===== src/rtl/muldiv_iter_pkg.sv =====
// Shared funct3 codes, FSM state encoding and operand signedness helpers for the
// iterative multiply/divide unit.
package muldiv_iter_pkg;

  typedef enum logic [2:0] {
    OP_MUL    = 3'd0,
    OP_MULH   = 3'd1,
    OP_MULHSU = 3'd2,
    OP_MULHU  = 3'd3,
    OP_DIV    = 3'd4,
    OP_DIVU   = 3'd5,
    OP_REM    = 3'd6,
    OP_REMU   = 3'd7
  } muldiv_op_e;

  typedef enum logic [1:0] {
    S_IDLE = 2'd0,
    S_CALC = 2'd1,
    S_FIX  = 2'd2,
    S_DONE = 2'd3
  } muldiv_state_e;

  function automatic logic op_is_div(input logic [2:0] op);
    return op[2];
  endfunction

  // MUL is treated as unsigned: the low half of the product does not depend on signedness.
  function automatic logic op_a_signed(input logic [2:0] op);
    logic s;
    case (op)
      OP_MULH, OP_MULHSU, OP_DIV, OP_REM: s = 1'b1;
      default:                            s = 1'b0;
    endcase
    return s;
  endfunction

  function automatic logic op_b_signed(input logic [2:0] op);
    logic s;
    case (op)
      OP_MULH, OP_DIV, OP_REM: s = 1'b1;
      default:                 s = 1'b0;
    endcase
    return s;
  endfunction

endpackage


===== src/rtl/muldiv_operand_prep.sv =====
// Combinational operand conditioning: word extraction, sign detection, magnitudes,
// and the divide-by-zero / signed-overflow shortcut results.
module muldiv_operand_prep
  import muldiv_iter_pkg::*;
#(
  parameter int XLEN    = 64,
  parameter bit WORD_EN = 1'b1
) (
  input  logic [2:0]      op,
  input  logic            word,
  input  logic [XLEN-1:0] rs1,
  input  logic [XLEN-1:0] rs2,
  output logic            word_eff,
  output logic            a_neg,
  output logic            b_neg,
  output logic [XLEN-1:0] a_mag,
  output logic [XLEN-1:0] b_mag,
  output logic            special,
  output logic [XLEN-1:0] special_res
);

  logic [XLEN-1:0] mask_s;
  logic [XLEN-1:0] min_s;
  logic [XLEN-1:0] a_ext_s;
  logic [XLEN-1:0] b_ext_s;
  logic [XLEN-1:0] raw_s;
  logic            a_msb_s;
  logic            b_msb_s;
  logic            div_zero_s;
  logic            ovf_s;

  // Derive N-bit operand views, magnitudes and the shortcut result.
  always_comb begin
    word_eff = WORD_EN & word;
    if (word_eff) begin
      mask_s  = XLEN'(32'hFFFF_FFFF);
      min_s   = XLEN'(32'h8000_0000);
      a_msb_s = rs1[31];
      b_msb_s = rs2[31];
    end else begin
      mask_s  = {XLEN{1'b1}};
      min_s   = {1'b1, {(XLEN-1){1'b0}}};
      a_msb_s = rs1[XLEN-1];
      b_msb_s = rs2[XLEN-1];
    end
    a_ext_s = rs1 & mask_s;
    b_ext_s = rs2 & mask_s;
    a_neg   = op_a_signed(op) & a_msb_s;
    b_neg   = op_b_signed(op) & b_msb_s;
    a_mag   = a_neg ? ((~a_ext_s + XLEN'(1'b1)) & mask_s) : a_ext_s;
    b_mag   = b_neg ? ((~b_ext_s + XLEN'(1'b1)) & mask_s) : b_ext_s;

    div_zero_s = op_is_div(op) & (b_ext_s == {XLEN{1'b0}});
    ovf_s      = op_is_div(op) & op_a_signed(op) & (a_ext_s == min_s) & (b_ext_s == mask_s);
    special    = div_zero_s | ovf_s;

    // op[1] selects the remainder flavour of the divide ops.
    if (div_zero_s) begin
      raw_s = op[1] ? a_ext_s : mask_s;
    end else if (ovf_s) begin
      raw_s = op[1] ? {XLEN{1'b0}} : min_s;
    end else begin
      raw_s = {XLEN{1'b0}};
    end
    special_res = word_eff ? XLEN'(signed'(raw_s[31:0])) : raw_s;
  end

endmodule


===== src/rtl/muldiv_iter.sv =====
// Iterative RV M-extension unit: radix-2 shift-add multiply and restoring divide,
// one bit per cycle, with valid/ready handshakes on both sides and flush support.
module muldiv_iter
  import muldiv_iter_pkg::*;
#(
  parameter int XLEN     = 64,
  parameter bit HAS_WORD = 1'b1
) (
  input  logic            clk,
  input  logic            rst,
  input  logic            flush_i,
  input  logic            valid_i,
  output logic            ready_o,
  input  logic [2:0]      op_i,
  input  logic            word_i,
  input  logic [XLEN-1:0] rs1_data_i,
  input  logic [XLEN-1:0] rs2_data_i,
  output logic            valid_o,
  input  logic            ready_i,
  output logic [XLEN-1:0] result_o
);

  localparam bit WORD_EN = (XLEN == 64) && HAS_WORD;
  localparam int AW      = 2 * XLEN;

  muldiv_state_e   state_r;
  logic [5:0]      cnt_r;
  logic [AW-1:0]   acc_r;
  logic [XLEN-1:0] b_mag_r;
  logic [XLEN-1:0] result_r;
  logic [2:0]      op_r;
  logic            word_r;
  logic            a_neg_r;
  logic            b_neg_r;
  logic            valid_r;
  logic            ready_r;

  logic            word_s;
  logic            a_neg_s;
  logic            b_neg_s;
  logic [XLEN-1:0] a_mag_s;
  logic [XLEN-1:0] b_mag_s;
  logic            special_s;
  logic [XLEN-1:0] special_res_s;

  logic [XLEN:0]   sum_s;
  logic [XLEN:0]   trial_s;
  logic [AW-1:0]   mul_next_s;
  logic [AW-1:0]   div_next_s;
  logic [AW-1:0]   prod_s;
  logic [XLEN-1:0] pw_s;
  logic [XLEN-1:0] q_s;
  logic [XLEN-1:0] r_s;
  logic [XLEN-1:0] raw_s;
  logic [XLEN-1:0] fix_res_s;
  logic [5:0]      last_s;
  logic            neg_s;

  muldiv_operand_prep #(
    .XLEN    (XLEN),
    .WORD_EN (WORD_EN)
  ) u_prep (
    .op          (op_i),
    .word        (word_i),
    .rs1         (rs1_data_i),
    .rs2         (rs2_data_i),
    .word_eff    (word_s),
    .a_neg       (a_neg_s),
    .b_neg       (b_neg_s),
    .a_mag       (a_mag_s),
    .b_mag       (b_mag_s),
    .special     (special_s),
    .special_res (special_res_s)
  );

  // One iteration step of each algorithm plus the sign fix-up of the finished value.
  always_comb begin
    neg_s      = a_neg_r ^ b_neg_r;
    sum_s      = {1'b0, acc_r[AW-1:XLEN]} + (acc_r[0] ? {1'b0, b_mag_r} : {(XLEN+1){1'b0}});
    mul_next_s = {sum_s, acc_r[XLEN-1:1]};
    trial_s    = acc_r[AW-1:XLEN-1] - {1'b0, b_mag_r};
    if (trial_s[XLEN]) begin
      div_next_s = {acc_r[AW-2:0], 1'b0};
    end else begin
      div_next_s = {trial_s[XLEN-1:0], acc_r[XLEN-2:0], 1'b1};
    end

    // After 32 steps of an XLEN-wide shift-add the word product sits 32 bits up.
    prod_s = neg_s ? (~acc_r + AW'(1'b1)) : acc_r;
    pw_s   = neg_s ? (~acc_r[XLEN+31:32] + XLEN'(1'b1)) : acc_r[XLEN+31:32];
    q_s    = word_r ? (acc_r[XLEN-1:0] & XLEN'(32'hFFFF_FFFF)) : acc_r[XLEN-1:0];
    r_s    = acc_r[AW-1:XLEN];

    if (op_r[2]) begin
      if (op_r[1]) begin
        raw_s = a_neg_r ? (~r_s + XLEN'(1'b1)) : r_s;
      end else begin
        raw_s = neg_s ? (~q_s + XLEN'(1'b1)) : q_s;
      end
    end else if (word_r) begin
      raw_s = (op_r == OP_MUL) ? pw_s : (pw_s >> 6'd32);
    end else begin
      raw_s = (op_r == OP_MUL) ? prod_s[XLEN-1:0] : prod_s[AW-1:XLEN];
    end
    fix_res_s = word_r ? XLEN'(signed'(raw_s[31:0])) : raw_s;
    last_s    = word_r ? 6'd31 : 6'(XLEN - 1);
  end

  // Control FSM with the iteration counter, datapath registers and registered outputs.
  always_ff @(posedge clk) begin
    if (!rst) begin
      state_r  <= S_IDLE;
      cnt_r    <= 6'd0;
      acc_r    <= {AW{1'b0}};
      b_mag_r  <= {XLEN{1'b0}};
      result_r <= {XLEN{1'b0}};
      op_r     <= 3'd0;
      word_r   <= 1'b0;
      a_neg_r  <= 1'b0;
      b_neg_r  <= 1'b0;
      valid_r  <= 1'b0;
      ready_r  <= 1'b1;
    end else if (flush_i) begin
      state_r  <= S_IDLE;
      cnt_r    <= 6'd0;
      result_r <= {XLEN{1'b0}};
      valid_r  <= 1'b0;
      ready_r  <= 1'b1;
    end else begin
      case (state_r)
        S_IDLE: begin
          if (valid_i && ready_r) begin
            op_r    <= op_i;
            word_r  <= word_s;
            a_neg_r <= a_neg_s;
            b_neg_r <= b_neg_s;
            b_mag_r <= b_mag_s;
            cnt_r   <= 6'd0;
            ready_r <= 1'b0;
            // Word dividends start at the top so the quotient lands in bits [31:0].
            acc_r   <= {{XLEN{1'b0}},
                        (word_s && op_is_div(op_i)) ? (a_mag_s << (XLEN - 32)) : a_mag_s};
            if (special_s) begin
              state_r  <= S_DONE;
              result_r <= special_res_s;
              valid_r  <= 1'b1;
            end else begin
              state_r  <= S_CALC;
            end
          end
        end
        S_CALC: begin
          acc_r <= op_r[2] ? div_next_s : mul_next_s;
          if (cnt_r == last_s) begin
            cnt_r   <= 6'd0;
            state_r <= S_FIX;
          end else begin
            cnt_r   <= cnt_r + 6'd1;
          end
        end
        S_FIX: begin
          result_r <= fix_res_s;
          valid_r  <= 1'b1;
          state_r  <= S_DONE;
        end
        S_DONE: begin
          if (ready_i) begin
            valid_r <= 1'b0;
            ready_r <= 1'b1;
            state_r <= S_IDLE;
          end
        end
        default: begin
          state_r <= S_IDLE;
          valid_r <= 1'b0;
          ready_r <= 1'b1;
          cnt_r   <= 6'd0;
        end
      endcase
    end
  end

  assign ready_o  = ready_r;
  assign valid_o  = valid_r;
  assign result_o = result_r;

endmodule


===== config.mk =====
export PLATFORM = asap7
export DESIGN_NAME = muldiv_iter
export DESIGN_NICKNAME = d
export VERILOG_FILES = /design/src/rtl/muldiv_iter_pkg.sv /design/src/rtl/muldiv_operand_prep.sv /design/src/rtl/muldiv_iter.sv
export SDC_FILE = /design/constraint.sdc
export NUM_CORES = 2
export LEC_CHECK = 0
export ABC_CLOCK_PERIOD_IN_PS = 880
export BUFFER_PORTS_ARGS = -buffer_cell BUFx2_ASAP7_75t_R
export CORE_MARGIN = 1.5
export CORE_UTILIZATION = 62
export CORNER = TC
export DETAILED_ROUTE_END_ITERATION = 7
export PLACE_DENSITY = 0.82
export SYNTH_ARGS = -nofsm -noshare
export SYNTH_HDL_FRONTEND = slang
export SYNTH_SLANG_ARGS = --single-unit

===== constraint.sdc =====
# times in ps, capacitances in fF
create_clock -name clk -period 880 [get_ports clk]
set_clock_uncertainty 5 [all_clocks]
set_input_delay 44 -clock clk [delete_from_list [all_inputs] [get_ports clk]]
set_output_delay 44 -clock clk [all_outputs]
set_load 5 [all_outputs]

======== Yosys cells after proc, flatten, opt, wreduce, memory -nomap -nowiden ========
Cells that the tools add are included.
storage, ports and cells
  flip-flop bits (word level) ............. 272
  output and inout port bits .............. 66
  logic and storage cells ................. 122
operators by class
  add/sub/neg operators ................... 9
  equal/unequal tests ..................... 14
  multiplexer cells ....................... 49
  bitwise operators ....................... 20
  reductions and logical operators ........ 19
operators with widths
  kind                       number
  $mux W64                   23
  $mux W128                  4
  $add A64 B1 Y64 const B    5
  $not A64 Y64               5
  $and A64 B64 Y64           4
  $pmux W128 S2              1
  $add A128 B1 Y128 const B  1
  $eq A64 B64 Y1             2
  $not A128 Y128             1
  $pmux W64 S2               1
  $add A64 B64 Y65           1
  $sub A65 B64 Y65           1
  $logic_not A64 Y1          1
  $mux W6                    3
  $reduce_and A3 Y1          5
  $pmux W6 S2                1
  $mux W1                    9
  $mux W2                    4
  $ne A2 B2 Y1 const B       4
  $pmux W2 S4                1
  $add A6 B1 Y6 const B      1
  $and A1 B1 Y1              6
  $eq A3 B3 Y1 const B       2
  $eq A6 B6 Y1               1
  19 further kinds           24

======== Depth between registers and ports, before layout ========
  depth after elaboration ................. 12
  gate-level depth with buffers ........... 21
  depth with buffers taken out ............ 14

======== Modules after synthesis ========
A second synthesis with hierarchy kept.
unflattened totals
  cell total of the unflattened synthesis .. 5772
  area total of the unflattened synthesis .. 654.307 um2
by module, submodules not included
  module               instances  cells each  area each (um2)  sequential area each (um2)
  muldiv_iter          1          4960        567.672          79.315
  muldiv_operand_prep  1          812         86.634           0.000

======== Worst setup path after synthesis ========
Ideal clock, no wire load.
  path type ............................... register to register
  start ................................... reg acc_r[0]
  end ..................................... reg acc_r[125]
  arrival time ............................ 737.9 ps
  required time ........................... 868.2 ps
  setup slack ............................. 130.3 ps
  cell stages (with the launch flop) ...... 22
  path buffers ............................ 7
  path through ............................ DFFHQNx1 BUFx2 BUFx2 BUFx2 BUFx2 BUFx2 BUFx2 BUFx2 OR3x1 FAx1 INVx1 AO21x1 OA33x2 NAND3x1 AO221x1 AO31x2 AO21x1 AOI221x1 OA21x2 OA21x2 XNOR2x2 AO222x2
on the way
  cells in the longest elaborated chain, start to end .. 4
ends and longest elaborated chain
  what                    RTL line            source
  from (decl)             muldiv_iter.sv:28   logic [AW-1:0] acc_r;
  from (signal assigned)  muldiv_iter.sv:114  acc_r <= {AW{1'b0}};
  from (signal assigned)  muldiv_iter.sv:141  acc_r <= {{XLEN{1'b0}},
  from (signal assigned)  muldiv_iter.sv:153  acc_r <= op_r[2] ? div_next_s : mul_next_s;
  $mux W64                muldiv_iter.sv:79   sum_s = {1'b0, acc_r[AW-1:XLEN]} + (acc_r[0] ? {1'b0, b_mag_r} : {(XLEN+1){1'b0}});
  $add A64 B64 Y65        muldiv_iter.sv:79
  $mux W128               muldiv_iter.sv:153
  $pmux W128 S2           muldiv_iter.sv:130  case (state_r)
Every way passes these cells.
A chain may end at the register's enable or synchronous reset.

======== Final worst setup path ========
  start ................................... reg acc_r[63]
  end ..................................... reg acc_r[0]
on the way
  cells in the longest elaborated chain, start to end .. 4
ends and longest elaborated chain
  what              RTL line            source
  $sub A65 B64 Y65  muldiv_iter.sv:81   trial_s = acc_r[AW-1:XLEN-1] - {1'b0, b_mag_r};
  $mux W128         muldiv_iter.sv:82   if (trial_s[XLEN]) begin
  $mux W128         muldiv_iter.sv:153
  $pmux W128 S2     muldiv_iter.sv:130
Every way passes these cells.

==> out/metrics.cfg <==
[status]
status=finished clean

[floorplan]
rows=116
die_h_microns=34.6
die_w_microns=34.6
dieArea_sq_um=1190
core_sq_um=988
initial_core_util_pct=62.5
ios=203

[place]
routabilityCongestion=0.726
port-buffer-count=202
dp.cells=5536
place_hpwl_mm=15.6
place_area_sq_um=611
place_ws_ps=149

[cts]
cts_max_path_buffers=3
cts_root_buf=BUFx8
htree_levels=1
clkLatencyLatePin_ps=101
cts_sinks=272
clk_pin_slew_worst_paths_ps=18
cts_buffers=19
cts_tree=built

[critical_path]
end_kind=register
critPathArrivalTime_ps=848
reg2reg_depth=13
reg2reg_from=acc_r[63]
r2r_end=acc_r[0]
cp_max_fo=44
rrSetupSlack_ps=115
path_class=register to register
worstSetupStartpoint=acc_r[63]
critPathLaunchType=register
crit_path_end=acc_r[0]
cp.required_ps=963

[final_layout]
drive_gt1_share_pct=45.6
finish.utilization_pct=63.0
antenna_cells=0
areaGrowthSynthToFinish_pct=0.848
instances_no_fill=5616
nNetsFinal=5451
fin_area_sq_um=623
final.fill_count=5386

[timing]
period_needed_ps=765
setup_viol=0
hold_viol=0
rsz0062_at_grt=false
fin_ws_ps=115
fmax_mhz=1310
fin_setup_tns_ps=0
tightest_slew_ps=296
maxSlewHeadroom_pct=7.39
finalCritPeriodShare_pct=86.9
worst_hold_slack_ps=4.71
final_max_slew_viol_count=0

[logic_synthesis]
synth_seq_cells=272
synth_cells=5463
synth_comb_area_leader=compound AO/OA/AOI/OAI gates
yosysWarnings=1
yosys.area_share.simple_pct=26.1
syn_nets=5602
synth_ff_type=DFFHQNx1
synth_xor_area_share_pct=17.8
syn_area_sq_um=617
synthArstFlopShare_pct=0
yosys.area_share.adder_pct=1.96
ys_seq_area_share_pct=12.8
synth_compound_area_share_pct=33.5
avgSynthCellArea_sq_um=0.113
synth.distinct_cells=51

[pwr]
p_seq_share_pct=26.6
p_leak_nw=643
power.density_nw_per_um2=2670
vdd_ir_drop_max_mv=2.26
swShare_pct=38.6
p_sw_mw=0.643
p_total_mw=1.66
combPwrFrac_pct=53.1
power.internal_mw=1.02
power_frac_clock_pct=20.2

[routing]
ant_nets=0
viasPerCell=9.96
wl_mm=20.3
drt-initial-drc-count=1843
wl_m3_mm=9.08
drc=0
wl_m2_mm=5.91
top_layer=M7
vias=55908
wl_m4_mm=3.96
firstDrtPassIters=6
wl_per_cell_microns=3.62

[grt]
grt_overflow=0
grt_usage_pct=19.2
grt_pass1_vias=46248
grt_max_degree=113
grt_pass1_wl_mm=28.5

[hold_path]
worst_hold_path_type=primary input to register

[job]
cap_violations=0

logic make-up (layout without fill, tap and decap cells):
group / after synthesis / count (layout)
buffers and inverters: 760 / 622
flip-flops: 272 / 272
AND/OR/NAND/NOR: 1772 / 1772
XOR/XNOR: 682 / 682
adder cells (fa/ha/maj): 91 / 91
AO/OA/AOI/OAI: 1886 / 1886
per-layer routing:
| layer | track usage [%] | vias to the layer above |
|---|---|---|
| M7 | 0.349 | - |
| M6 | 0.0872 | 12 |
| M5 | 6.73 | 68 |
| M4 | 8.43 | 910 |
| M3 | 36.7 | 6493 |
| M2 | 41.8 | 29307 |
| M1 | - | 19118 |
area by class of cell:
class / instances / area, sq um / area share [%]
clock buffers: 30 / 7.67 / 1.23
clock inverters: 4 / 0.612 / 0.0984
inverters: 289 / 12.8 / 2.06
multi-input cells: 4431 / 490 / 78.7
flip-flops and latches: 272 / 79.4 / 12.8
well taps: 291 / 8.49 / 1.36
repair buffers: 299 / 23.4 / 3.76
cell usage after synthesis, types with 89 or more instances:
library cell	count	area share [%]
OAI21x1	96	1.8
XNOR2x2	566	15
AO32x1	95	1.8
AND2x2	495	7.0
MAJx2	89	1.9
AND4x1	125	2.1
BUFx2	436	5.1
OA21x2	372	6.1
OR3x1	194	2.7
AND3x1	212	3.0
AO21x1	698	9.9
NAND2x1	284	4.0
OR2x2	139	2.0
NOR2x1	189	2.7
DFFHQNx1	272	13
INVx1	284	2.0
OA211x2	260	4.9
power groups by stage:
stage	combinational (mW)	clock (mW)	sequential, mW
floorplan	0.772	0	0.414
global placement	0.849	0	0.452
detailed placement	0.853	0	0.453
CTS	0.859	0.335	0.441
global route	0.897	0.346	0.443
finish	0.884	0.337	0.443
how the worst min path moves through the flow:
stage,from,endpoint,slack [ps],cells past startpoint
3_3_place_gp,result_o[30],result_o[30],54,1
3_5_place_dp,result_o[30],result_o[30],55,1
5_1_grt,rs2_data_i[21],b_mag_r[21],2,3
2_1_floorplan,result_o[30],result_o[30],51,1
6_report,rs1_data_i[15],acc_r[15],5,4
4_1_cts,rs2_data_i[21],b_mag_r[21],0.1,3
critical path, stage by stage, from the launching register on:
cell	delay (ps)
DFFHQNx1	86
AND2x2	39
FAx1	32
MAJx2	35
OA211x2	30
AO221x1	38
AO221x1	44
AO221x1	44
AO221x1	60
AO211x2	119
NAND2x2	91
OA21x2	48
AO221x1	29
OA211x2	36
flip-flops by register name, summed over array words and instances, names as in the netlist:
register	flops
a_neg_r	1
acc_r	128
b_mag_r	64
b_neg_r	1
cnt_r	6
op_r	3
ready_o	1
result_o	64
state_r	2
valid_o	1
word_r	1
what timing repair did:
item                                    4_1_cts  5_1_grt
endpoints found under the hold margin        46        0
hold buffers                                 45        0
resized for setup                             0        0
setup buffers                                 0        0
endpoints found under the setup margin        0        0
cells in the final DEF (no fill, tap or decap), drive strengths merged, types with 21 or more instances in the layout:
cell,netlist,routed
OR4,57,57
AND3,213,213
DFFHQN,272,272
BUF,471,329
AO22,31,31
OR2,139,139
INV,289,292
NOR2,190,190
AO222,21,21
OR3,194,194
OAI21,96,96
AO32,95,95
AOI21,74,74
AO21,701,701
AOI211,34,34
OA211,260,260
MAJ,89,89
AND2,496,496
XNOR2,600,600
OAI22,55,55
NAND2,285,285
AND4,125,125
AO221,86,86
XOR2,82,82
OA21,372,372
AND5,46,46
Power figures use the tool's default switching activity.
